<file path="src/rtl/sid_pot_multi.sv">
// Multi-channel SID paddle digitiser: a shared discharge/charge window, per-channel
// saturating low-time counters and power-of-two window averaging.
module sid_pot_multi #(
  parameter int NUM_CH   = 2,
  parameter int CNT_W    = 8,
  parameter int MODE     = 0,
  parameter int AVG_LOG2 = 0
) (
  input  logic                    clk,
  input  logic                    rst,
  input  logic                    clkEn,
  input  logic [NUM_CH-1:0]       iPotIn,
  output logic [NUM_CH-1:0]       oPotOe,
  output logic [NUM_CH*CNT_W-1:0] oPotVal,
  output logic                    oValid
);
  localparam int ACC_W = CNT_W + AVG_LOG2;
  // Keep the window counter at least one bit wide so AVG_LOG2=0 stays legal.
  localparam int WC_W  = (AVG_LOG2 > 0) ? AVG_LOG2 : 1;
  localparam logic [WC_W-1:0]  WC_MAX  = WC_W'((1 << AVG_LOG2) - 1);
  localparam logic [CNT_W-1:0] CNT_MAX = {CNT_W{1'b1}};

  typedef enum logic {DISCHARGE = 1'b0, CHARGE = 1'b1} phase_t;

  phase_t            phase, phase_nxt;
  logic [CNT_W-1:0]  tcnt, tcnt_nxt;
  logic [WC_W-1:0]   wcnt;
  logic              last_tick;
  logic [NUM_CH-1:0] sync_a, sync_b, seen, inc;
  logic [CNT_W-1:0]  cnt     [NUM_CH];
  logic [CNT_W-1:0]  cnt_upd [NUM_CH];
  logic [ACC_W-1:0]  acc     [NUM_CH];
  logic [ACC_W-1:0]  sum     [NUM_CH];

  always_ff @(posedge clk) begin
    if (rst) begin
      sync_a <= {NUM_CH{1'b1}};
      sync_b <= {NUM_CH{1'b1}};
    end else begin
      sync_a <= iPotIn;
      sync_b <= sync_a;
    end
  end

  // Pad enable is registered from the next phase so it flips on the same edge as the phase.
  always_ff @(posedge clk) begin
    if (rst) begin
      phase  <= DISCHARGE;
      tcnt   <= '0;
      oPotOe <= {NUM_CH{1'b1}};
    end else begin
      phase  <= phase_nxt;
      tcnt   <= tcnt_nxt;
      oPotOe <= {NUM_CH{phase_nxt == DISCHARGE}};
    end
  end

  always_comb begin
    phase_nxt = phase;
    tcnt_nxt  = tcnt;
    last_tick = 1'b0;
    if (clkEn) begin
      tcnt_nxt = tcnt + CNT_W'(1);
      if (tcnt == CNT_MAX) begin
        last_tick = (phase == CHARGE);
        case (phase)
          DISCHARGE: phase_nxt = CHARGE;
          CHARGE:    phase_nxt = DISCHARGE;
          default:   phase_nxt = DISCHARGE;
        endcase
      end else begin
        phase_nxt = phase;
      end
    end else begin
      tcnt_nxt = tcnt;
    end
  end

  // In first-edge mode a channel stops counting once it has seen its node go high.
  always_comb begin
    for (int n = 0; n < NUM_CH; n++) begin
      inc[n]     = ~sync_b[n] & ((MODE == 0) | ~seen[n]);
      cnt_upd[n] = (inc[n] && (cnt[n] != CNT_MAX)) ? cnt[n] + CNT_W'(1) : cnt[n];
      sum[n]     = acc[n] + ACC_W'(cnt_upd[n]);
    end
  end

  always_ff @(posedge clk) begin
    if (rst) begin
      wcnt    <= '0;
      seen    <= '0;
      oValid  <= 1'b0;
      oPotVal <= '0;
      for (int n = 0; n < NUM_CH; n++) begin
        cnt[n] <= '0;
        acc[n] <= '0;
      end
    end else begin
      oValid <= 1'b0;
      if (clkEn) begin
        if (phase == DISCHARGE) begin
          seen <= '0;
          for (int n = 0; n < NUM_CH; n++) cnt[n] <= '0;
        end else begin
          seen <= last_tick ? '0 : (seen | sync_b);
          for (int n = 0; n < NUM_CH; n++) cnt[n] <= last_tick ? '0 : cnt_upd[n];
        end
        if (last_tick) begin
          wcnt <= (wcnt == WC_MAX) ? '0 : wcnt + WC_W'(1);
          if (wcnt == WC_MAX) begin
            oValid <= 1'b1;
            for (int n = 0; n < NUM_CH; n++) begin
              oPotVal[n*CNT_W +: CNT_W] <= sum[n][AVG_LOG2 +: CNT_W];
              acc[n] <= '0;
            end
          end else begin
            for (int n = 0; n < NUM_CH; n++) acc[n] <= sum[n];
          end
        end
      end
    end
  end

endmodule

</file>
<file path="config.mk">
export PLATFORM = ihp-sg13g2
export DESIGN_NAME = sid_pot_multi
export DESIGN_NICKNAME = d
export VERILOG_FILES = /design/src/rtl/sid_pot_multi.sv
export SDC_FILE = /design/constraint.sdc
export NUM_CORES = 1
export LEC_CHECK = 0
export ABC_AREA = 1
export BUFFER_PORTS_ARGS = -buffer_cell sg13g2_buf_2
export CAP_MARGIN = 40
export CORE_ASPECT_RATIO = 1.4
export CORE_MARGIN = 22
export CORE_UTILIZATION = 40
export DETAILED_ROUTE_END_ITERATION = 12
export PLACE_DENSITY = 0.61
export SLEW_MARGIN = 10
export SYNTH_ARGS = -nofsm -noshare
export SYNTH_HDL_FRONTEND = slang
export SYNTH_SLANG_ARGS = --single-unit
</file>
<file path="constraint.sdc">
create_clock -name clk -period 2.2 [get_ports clk]
set_input_delay 0.44 -clock clk [delete_from_list [all_inputs] [get_ports clk]]
set_output_delay 0.44 -clock clk [all_outputs]
set_load 0.03 [all_outputs]
</file>
After elaboration in Yosys (flattened, before gate mapping)
Memory sizes are Yosys's and may differ from the RTL's. Index checks and enable logic that the tools add are counted. W data, S select, Z words.

Mux-type cells: 38. Bitwise gates (word level): 13. Add/subtract/negate cells: 6. Equality and inequality tests: 3. Reductions and logical operators: 4.

Operators with widths (count): $mux W8 (12); $mux W1 (25); $add A8 B1 Y8 const B (3); $add A8 B8 Y8 (2); $ne A8 B8 Y1 const B (2); $eq A8 B8 Y1 const B (1); $or A1 B1 Y1 (8); $not A1 Y1 (5); $reduce_and A3 Y1 (1); $logic_and A1 B1 Y1 (2); $pmux W1 S2 (1); $reduce_and A2 Y1 (1); $add A1 B1 Y1 const B (1).

Bits in writable memories: 32. Register bits: 32. Logic and storage cells: 74. Input port bits: 5. Memories: 2.

Memories: acc (words 2, width 8, rd ports 2, clocked after Yosys merged registers in 0, wr ports 2, line 32) `logic [ACC_W-1:0] acc [NUM_CH];`; cnt (words 2, width 8, rd ports 2, clocked after Yosys merged registers in 0, wr ports 2, line 30) `logic [CNT_W-1:0] cnt [NUM_CH];`.

Longest topological paths before layout
Gate-level depths: netlist of the first run.

Depth after elaboration: 9. Gate-level depth with buffers: 8. Mapped depth without buffers: 8.

Worst setup path after synthesis of the first run
No wires, ideal clock.

Path kind: input to register. Start: in rst. End: mem cnt[1][0], in the netlist cnt[0][8]. Library setup time: 0.129 ns. Data arrival time: 0.968 ns. Path buffers: 2. Setup slack: 1.103 ns. Cell stages on the path: 5. Cells stage by stage: buf_2 > nor2_1 > buf_1 > nand2_1 > o21ai_1.

RTL lines: start, declared (line 10) `input logic rst,`; end, declared (line 30).

Worst setup path after layout of the first run
Start: reg tcnt[1]. End: reg oPotVal[7].

Cells in the longest elaborated chain, start to end: 4.

Ends and longest elaborated chain: start, declared (line 26) `logic [CNT_W-1:0] tcnt, tcnt_nxt;`; start signal, assigned (line 53) `tcnt <= tcnt_nxt;`; $eq A8 B8 Y1 (line 64) `if (tcnt == CNT_MAX) begin`; $mux W1 (line 64); $mux W1 (line 62) `if (clkEn) begin`; $reduce_and A3 Y1 (no source line); end signal, assigned by index (line 113) `oPotVal[n*CNT_W +: CNT_W] <= sum[n][AVG_LOG2 +: CNT_W];`; end, declared (line 14) `output logic [NUM_CH*CNT_W-1:0] oPotVal,`.

Every way passes these cells. A chain may end at the register's enable or synchronous reset.

==> impl_metrics.yaml, run 1 <==
routing:
  vias: 1600
  drt-initial-drc-count: 54
  dr.pass1.iters: 4
  wl_um: 5840
  vias_per_cell: 5.03
  wl_per_cell_um: 18.4
  drc: 0
  antenna_left: 0
placement:
  hpwlAfterDp_um: 4600
  io_buffer_count: 23
  place.gp.congestion: 0.479
  place_inst: 308
layout:
  finalNonFillerCells: 318
  final_net_count: 324
  syn_to_final_growth_pct: 14.7
  final_cell_mix: "dfrbpq_1 (47), tiehi (47), nand2_1 (43), o21ai_1 (26), buf_2 (24)"
  diodes: 0
  drive_above_1_share_pct: 15.1
sta:
  setup_viol: 0
  max-slew-margin-rel_pct: 86.2
  period_needed_ns: 1.34
  final_hold_viol_count: 0
  drv_fanout: 0
  max_freq_mhz: 747
  rsz0062_at_grt: "no"
  setup_tns_ns: 0
  final.period_utilization_pct: 60.9
  finClkSkew_ns: 0.00578
  tightest_slew_ns: 0.346
  slew_violations: 0
logic_synthesis:
  synth_area_mm2: 0.00405
  yosys_register_bits: 47
  synth_cell_types: 26
  syn_area_per_cell_um2: 16.9
  ys_warn_count: 1
  postSynthCellCount: 239
  seq_area_frac_synth_pct: 56.9
die:
  io_pins: 24
  rows: 31
  dieHeight_um: 163
  tap-cell-count: 0
  die_area_mm2: 0.0210
  core_area_mm2: 0.00990
  fp.dieW_um: 129
  start_util_pct: 40.9
grt:
  grt_max_degree: 9
  overflow: 0
  grt_pass1_vias: 1645
  track_usage_pct: 4.26
  grt_pass1_wl_um: 9680
  antenna_found_initial: 0
worst_setup_path:
  crit_fanout: 8
  timing.rr.start: "tcnt[1]"
  start_kind: "flip-flop"
  required_ns: 2.30
  crit_family: "simple AND/OR/NAND/NOR gates"
  worstSetupEndpointType: "flip-flop"
  crit_path_max_incr_delay_ns: 0.21
  startpoint: "tcnt[1]"
  path_class: "reg2reg"
  cp_slowest_cell: "dfrbpq_1"
  critical_path_buf_inv_count: 3
  cp_data_arrival_time_ns: 1.44
  crit_chain: "inv_2, nor3_2, nand3_1, nor2_2, buf_2, buf_1, o21ai_1, a21oi_2"
clock_tree:
  insertion_delay_ns: 0.22
  cts_tree: "built"
  ctsLongestPathBuffers: 2
  path_clk_slew_ns: 0.04
  htree_levels: 3
  cts-resized-gates: 0
  clkSinkCount: 47
  cts_setup_buffers: 0
  cts_root_buf: "buf_4"
  cts_buffers: 9
  holdBufCountCts: 0
hold_path:
  hold_start: "sync_a[1]"
  hold_path_class: "reg2reg"
run_status:
  outcome: "finished, final reports clean"
power_and_ir_drop:
  vdd_drop_max_mv: 2.78
  power_density_mw_per_mm2: 325
  finalPower_w: 0.00151
  p_leak_nw: 339
job:
  drv.max_cap_violation_count: 0
==> state kept, by name (all words and copies together) (netlist names) <==
register,flops
cnt,16
oPotVal,16
tcnt,8
sync_b,2
sync_a,2
oValid,1
oPotOe,1
phase,1
==> final timing paths <==
kind / endpoint / slack (ns) / cells after the start
min reg2reg: sync_b[1] / 0.27 / 1
min: sync_b[1] / 0.27 / 1
max reg2reg: oPotVal[7] / 0.86 / 8
max: oPotVal[7] / 0.86 / 8
==> per-layer routing <==
layer,routed length [µm],track usage (%),part of all wire [%],vias to the layer above
Metal1,-,-,-,924
Metal2,3350,11.3,57,663
Metal3,2410,6.30,41,13
Metal4,78,0,1.3,0
Metal5,0,0,0,-
==> final cells by class <==
cell class                      instances  area [µm²]
Fill cell                             622        5260
Sequential cell                        47        2300
Inverter                               21         116
Timing Repair Buffer                   32         276
Clock inverter                          1        5.44
Tie cell                               47         341
Multi-Input combinational cell        161        1470
Clock buffer                            9         131
==> report_power, final <==
| group | switching (W) | total [W] | internal (W) |
|---|---|---|---|
| combinational | 0.0000223 | 0.0000291 | 0.00000680 |
| sequential | 0.00000249 | 0.00115 | 0.00115 |
| clock | 0.000173 | 0.000325 | 0.000152 |
==> stage by stage <==
step                hold slack [ns]  setup WS, ns  cell area (µm²)  utilization (%)
floorplan                     0.253          1.10             4380                -
global placement              0.256         0.748             4500             45.5
detailed placement            0.259         0.701             4500             45.5
CTS                           0.271         0.844             4640             46.9
global route                  0.287         0.736             4640             46.9
finish                        0.268         0.861             4640             46.9
==> worst register-to-register path: stages (launching register included) <==
cell and delay [ns]:
dfrbpq_1 0.21, inv_2 0.05, nor3_2 0.11, nand3_1 0.15, nor2_2 0.17, buf_2 0.16, buf_1 0.19, o21ai_1 0.12
a21oi_2 0.07
==> synth_stat cells, drive strengths merged <==
library cell,count,share of area [%]
dfrbpq,47,57
nand2,44,8.0
o21ai,26,5.8
nor2,25,4.8
inv,21,2.9
a21oi,19,5.3
nand3,11,2.5
nand2b,10,2.2
buf,9,3.8
nor3,9,2.2
xnor2,6,2.2
nor2b,4,0.90
nand3b,2,0.63
nand4,2,0.54
xor2,2,0.72
nor4,1,0.54
tiehi,1,0.18
==> logic make-up (layout without fill, tap and decap cells) <==
logic type,Yosys count,after routing,synth area share (%)
simple gates,108,108,22.2
flops,47,47,56.9
compound gates,45,45,11.2
buf+inv,30,63,6.64
xor+xnor,8,8,2.87
other cells,1,47,0.179
(Power assumes the default switching activity.)
==> inputs of run 2 (changes only) <==
--- a/config.mk
+++ b/config.mk
@@ -5,7 +5,7 @@
 export SDC_FILE = /design/constraint.sdc
 export NUM_CORES = 1
 export LEC_CHECK = 0
-export ABC_AREA = 1
+export ABC_AREA = 0
 export BUFFER_PORTS_ARGS = -buffer_cell sg13g2_buf_2
 export CAP_MARGIN = 40
 export CORE_ASPECT_RATIO = 1.4
==> constraint.sdc (replaced) <==
create_clock -name clk -period 1.3 [get_ports clk]
set_input_delay 0.26 -clock clk [delete_from_list [all_inputs] [get_ports clk]]
set_output_delay 0.26 -clock clk [all_outputs]
set_load 0.03 [all_outputs]
==> impl_metrics.yaml, run 2 <==
sta:
  max-slew-margin-rel_pct: 89.1
  tightest_slew_ns: 0.273
  period_needed_ns: 1.14
  final_hold_viol_count: 0
  finClkSkew_ns: 0.00373
  final.period_utilization_pct: 87.8
  max_freq_mhz: 876
  slew_violations: 0
  setup_tns_ns: 0
  drv_fanout: 0
  setup_viol: 0
  rsz0062_at_grt: "no"
logic_synthesis:
  synth_compound_area_share_pct: 13.2
  synthFlopType: "dfrbpq_1"
  seq_area_frac_synth_pct: 52.6
  postSynthCellCount: 262
  ys_warn_count: 1
  synth-simple-area-share_pct: 25.7
  synth_cell_types: 32
  yosys_register_bits: 47
  ys_top_cells_by_area: "dfrbpq_1 (53%), o21ai_1 (5.4%), nor2_1 (4.0%), nand3b_1 (3.8%), a21oi_1 (3.3%)"
  yosys-top-cells-count: "dfrbpq_1 (47), o21ai_1 (26), nor2_1 (24)"
  yosysMostFrequentCell: "dfrbpq_1"
  synth_comb_area_leader: "simple AND/OR/NAND/NOR gates"
  yosysTopAreaCellShare_pct: 52.6
  synth.area.mux_share_pct: 1.24
  synth_xor_area_share_pct: 2.98
  yosys.area.top_type: "dfrbpq_1"
  syn_area_per_cell_um2: 16.7
  synth_area_mm2: 0.00438
grt:
  overflow: 0
  track_usage_pct: 4.97
  antenna_found_initial: 0
  grt_pass1_vias: 2104
  grt_max_degree: 9
  grt_pass1_wl_um: 12400
die:
  fp.dieW_um: 132
  io_pins: 24
  die_area_mm2: 0.0222
  tap-cell-count: 0
  dieHeight_um: 168
  start_util_pct: 41.0
  rows: 32
  core_area_mm2: 0.0107
clock_tree:
  cts-resized-gates: 0
  path_clk_slew_ns: 0.04
  cts_root_buf: "buf_4"
  cts_setup_buffers: 0
  holdBufCountCts: 0
  cts_buffers: 9
  ctsLongestPathBuffers: 2
  htree_levels: 3
  insertion_delay_ns: 0.23
  clkSinkCount: 47
  cts_tree: "built"
routing:
  wl_per_cell_um: 21.0
  drt-initial-drc-count: 124
  dr.pass1.iters: 4
  wl_um: 7490
  vias_per_cell: 5.74
  top_layer_used: "Metal4"
  drc: 0
  vias: 2048
  antenna_left: 0
  wl_metal4_um: 250
  drt-metal2-wl_um: 4100
  wl_metal3_um: 3130
layout:
  diodes: 0
  syn_to_final_growth_pct: 18.1
  final_area_mm2: 0.00517
  reg.largest.list: "cnt (16), oPotVal (16), tcnt (8)"
  multi_input_area_mm2: 0.00189
  fillCellCount: 661
  final_net_count: 363
  final_cell_mix: "dfrbpq_1 (47), tiehi (47), o21ai_1 (26), buf_2 (26)"
  seq_area_mm2: 0.00230
  drive_above_1_share_pct: 10.9
power_and_ir_drop:
  vdd_drop_max_mv: 6.04
  power_density_mw_per_mm2: 497
  p_leak_nw: 356
worst_setup_path:
  start_kind: "flip-flop"
  crit_fanout: 5
  path_class: "reg2reg"
  cp_data_arrival_time_ns: 1.23
  required_ns: 1.39
  worstSetupEndpointType: "flip-flop"
placement:
  hpwlAfterDp_um: 5940
  dpl-instance-area_mm2: 0.00503
  place.gp.congestion: 0.497
  io_buffer_count: 23
hold_path:
  hold_path_class: "in2reg"
job:
  drv.max_cap_violation_count: 0
run_status:
  outcome: "finished, final reports clean"
[run 2: cell types whose count changed after synthesis, moves of 6 or more]
| cell | change |
|---|---|
| a22oi_1 | +7 |
| nand2_1 | -28 |
| nand4_1 | +7 |
| a21o_1 | +6 |
| nand3b_1 | +11 |
| nor4_1 | +6 |
| nand2b_1 | -6 |
| a21oi_2 | -7 |
| or2_1 | +8 |
[run 2: metal layers]
metal | vias up | global-route usage [%]
Metal1 | 1112 | -
Metal4 | 0 | 0
Metal5 | - | 0
Metal2 | 908 | 13.6
Metal3 | 28 | 7.07
[run 2: critical path, stage by stage, from the launching register on]
cell and delay (ns):
dfrbpq_1 0.23, nand4_1 0.13, buf_2 0.11, nor3_2 0.17, buf_1 0.18, nor2_1 0.06, nor4_1 0.12
[run 2: area by class of cell]
| cell class | instances | share of cell area (%) |
|---|---|---|
| flip-flops and latches | 47 | 44.5 |
| multi-input cells | 187 | 36.5 |
| repair buffers | 51 | 8.20 |
| tie cells | 47 | 6.59 |
| clock buffers | 9 | 2.52 |
| inverters | 15 | 1.58 |
| clock inverters | 1 | 0.105 |
[run 2: final timing paths]
path	start	end	slack, ns	cells after the start
max reg2reg	tcnt[4]	oPotVal[11]	0.16	6
min reg2reg	sync_a[0]	sync_b[0]	0.29	1
max	tcnt[4]	oPotVal[11]	0.16	6
min	iPotIn[0]	sync_a[0]	0.20	2
[run 2: cell families (layout without fill, tap and decap cells)]
kind of cell	after synthesis	count (layout)
flops	47	47
buf+inv	27	76
simple gates	117	117
mux	3	3
compound gates	58	58
xor+xnor	9	9
other cells	1	47
[run 2: through the flow]
stage / total power (W) / setup slack [ns] / util (%) / cells / hold WS (ns)
floorplan: 0.00202 / 0.201 / - / 308 / 0.266
global placement: 0.00204 / 0.110 / 47.1 / 346 / 0.275
detailed placement: 0.00204 / 0.0936 / 47.1 / 346 / 0.273
finish: 0.00257 / 0.159 / 48.4 / 357 / 0.198
CTS: 0.00260 / 0.0998 / 48.4 / 356 / 0.180
global route: 0.00266 / 0.0431 / 48.4 / 357 / 0.162
[run 2: power breakdown]
group | switching, W | internal, W
clock | 0.000294 | 0.000257
sequential | 0.00000464 | 0.00195
combinational | 0.0000444 | 0.0000237
==> inputs of run 3 (changes only) <==
--- a/config.mk
+++ b/config.mk
@@ -6,13 +6,15 @@
 export NUM_CORES = 1
 export LEC_CHECK = 0
 export ABC_AREA = 0
+export ABC_CLOCK_PERIOD_IN_PS = 1300
 export BUFFER_PORTS_ARGS = -buffer_cell sg13g2_buf_2
 export CAP_MARGIN = 40
 export CORE_ASPECT_RATIO = 1.4
 export CORE_MARGIN = 22
-export CORE_UTILIZATION = 40
+export CORE_UTILIZATION = 50
+export CTS_BUF_LIST = sg13g2_buf_8
 export DETAILED_ROUTE_END_ITERATION = 12
-export PLACE_DENSITY = 0.61
+export PLACE_DENSITY = 0.73
 export SLEW_MARGIN = 10
 export SYNTH_ARGS = -nofsm -noshare
 export SYNTH_HDL_FRONTEND = slang
==> impl_metrics.yaml, run 3 (synthesized netlist as in run 2, its figures left out) <==
sta:
  drv_fanout: 0
  final_hold_viol_count: 0
  max_freq_mhz: 839
  final.period_utilization_pct: 91.7
  tightest_slew_ns: 0.303
  slew_violations: 0
  period_needed_ns: 1.19
  finClkSkew_ns: 0.00268
  rsz0062_at_grt: "no"
  max-slew-margin-rel_pct: 87.9
  setup_viol: 0
  setup_tns_ns: 0
clock_tree:
  htree_levels: 3
  clkSinkCount: 47
  path_clk_slew_ns: 0.03
  insertion_delay_ns: 0.17
  cts_tree: "built"
  holdBufCountCts: 0
  cts_buffers: 9
  cts-resized-gates: 0
  ctsLongestPathBuffers: 2
  cts_root_buf: "buf_8"
layout:
  fillCellCount: 476
  diodes: 0
  final_util_pct: 61.2
  reg.largest.list: "cnt (16), oPotVal (16), tcnt (8)"
  finalNonFillerCells: 358
  final_area_mm2: 0.00528
  final_cell_mix: "dfrbpq_1 (47), tiehi (47), o21ai_1 (26), buf_1 (25)"
  final_net_count: 364
  drive_above_1_share_pct: 10.9
  syn_to_final_growth_pct: 20.6
run_status:
  outcome: "finished, final reports clean"
routing:
  wl_um: 7530
  wl_per_cell_um: 21.0
  vias_per_cell: 5.82
  antenna_left: 0
  drt-initial-drc-count: 87
  drc: 0
  dr.pass1.iters: 4
  vias: 2085
worst_setup_path:
  r2r_slack_ns: 0.11
  start_kind: "flip-flop"
  r2r-end: "oPotVal[11]"
  worstSetupEndpointType: "flip-flop"
  timing.rr.start: "tcnt[4]"
  reg2reg_depth: 5
  crit_fanout: 5
  cp_data_arrival_time_ns: 1.24
  path_class: "reg2reg"
  required_ns: 1.35
die:
  io_pins: 24
  tap-cell-count: 0
  start_util_pct: 50.8
  die_area_mm2: 0.0190
  dieHeight_um: 155
  rows: 29
  core_area_mm2: 0.00863
  fp.dieW_um: 123
grt:
  antenna_found_initial: 0
  grt_pass1_vias: 2063
  grt_max_degree: 9
  track_usage_pct: 5.66
  overflow: 0
  grt_pass1_wl_um: 12200
hold_path:
  min_to: "sync_a[0]"
  hold_path_class: "in2reg"
  hold_start: "iPotIn[0]"
  holdPathStages: 2
power_and_ir_drop:
  p_sw_share_pct: 13.5
  p_seq_share_pct: 68.1
  p_leak_nw: 228
  power_density_mw_per_mm2: 545
  power.share.clock_pct: 29.5
  power_switching_w: 0.000389
  power_frac_comb_pct: 2.3
  p_int_w: 0.00249
  vdd_drop_max_mv: 8.04
placement:
  hpwlAfterDp_um: 5850
  io_buffer_count: 23
  place_inst: 347
  place.gp.congestion: 0.481
  dpl-instance-area_mm2: 0.00506
job:
  drv.max_cap_violation_count: 0
-- run 3: cell count changes in the layout (fill, tap and decap cells not counted) --
cell,previous run,this run
buf_2,26,24
buf_1,24,25
buf_8,0,10
buf_4,10,2
-- run 3: final cells by class --
class                      instances  area [µm²]  share of cell area [%]
clock inverter                     1        5.44                   0.103
tie                               47         341                    6.46
multi-input combinational        187        1890                    35.7
timing repair buffer              52         452                    8.55
clock buffer                       9         212                    4.02
inverter                          15        81.6                    1.55
sequential                        47        2300                    43.6
-- run 3: per-layer routing --
| layer | track usage, % | vias to the layer above | wire (µm) | share of wire (%) |
|---|---|---|---|---|
| Metal1 | - | 1115 | - | - |
| Metal2 | 15.9 | 933 | 4320 | 57 |
| Metal3 | 7.80 | 37 | 3060 | 41 |
| Metal4 | 0.125 | 0 | 148 | 2.0 |
| Metal5 | 0 | - | 0 | 0 |
-- run 3: worst max-delay path by stage --
stage	start	endpoint	slack, ns	cells after the start
detailed placement	tcnt[4]	oPotVal[0]	0.08	4
finish	tcnt[4]	oPotVal[11]	0.11	5
CTS	tcnt[4]	oPotVal[0]	0.07	4
floorplan	tcnt[2]	oPotVal[3]	0.20	5
global route	tcnt[4]	oPotVal[4]	0.01	6
global placement	tcnt[4]	oPotVal[11]	0.12	5
-- run 3: timing repair --
item                                    in CTS  in global routing
setup buffers                                0                  1
endpoints found under the setup margin       0                 10
endpoints found under the hold margin        0                  0
-- run 3: power by group through the flow --
stage / clock (W) / sequential [W] / combinational (W)
6_report: 0.000850 / 0.00196 / 0.0000676
3_3_place_gp: 0 / 0.00198 / 0.0000642
4_1_cts: 0.000871 / 0.00196 / 0.0000650
2_1_floorplan: 0 / 0.00198 / 0.0000471
3_5_place_dp: 0 / 0.00198 / 0.0000645
5_1_grt: 0.000918 / 0.00196 / 0.0000755
-- run 3: per-stage QoR --
stage / total power [W] / setup WS (ns) / hold slack (ns)
after floorplan: 0.00202 / 0.201 / 0.266
after global placement: 0.00204 / 0.120 / 0.273
after detailed placement: 0.00204 / 0.0844 / 0.274
after CTS: 0.00290 / 0.0693 / 0.243
after global routing: 0.00295 / 0.0135 / 0.240
final: 0.00288 / 0.108 / 0.251
-- run 3: worst max-delay path: stages, from the launching register on --
cell and delay (ns):
dfrbpq_1 0.21, nand4_1 0.25, or3_1 0.27, buf_1 0.13
nor3_1 0.13, nor4_1 0.07
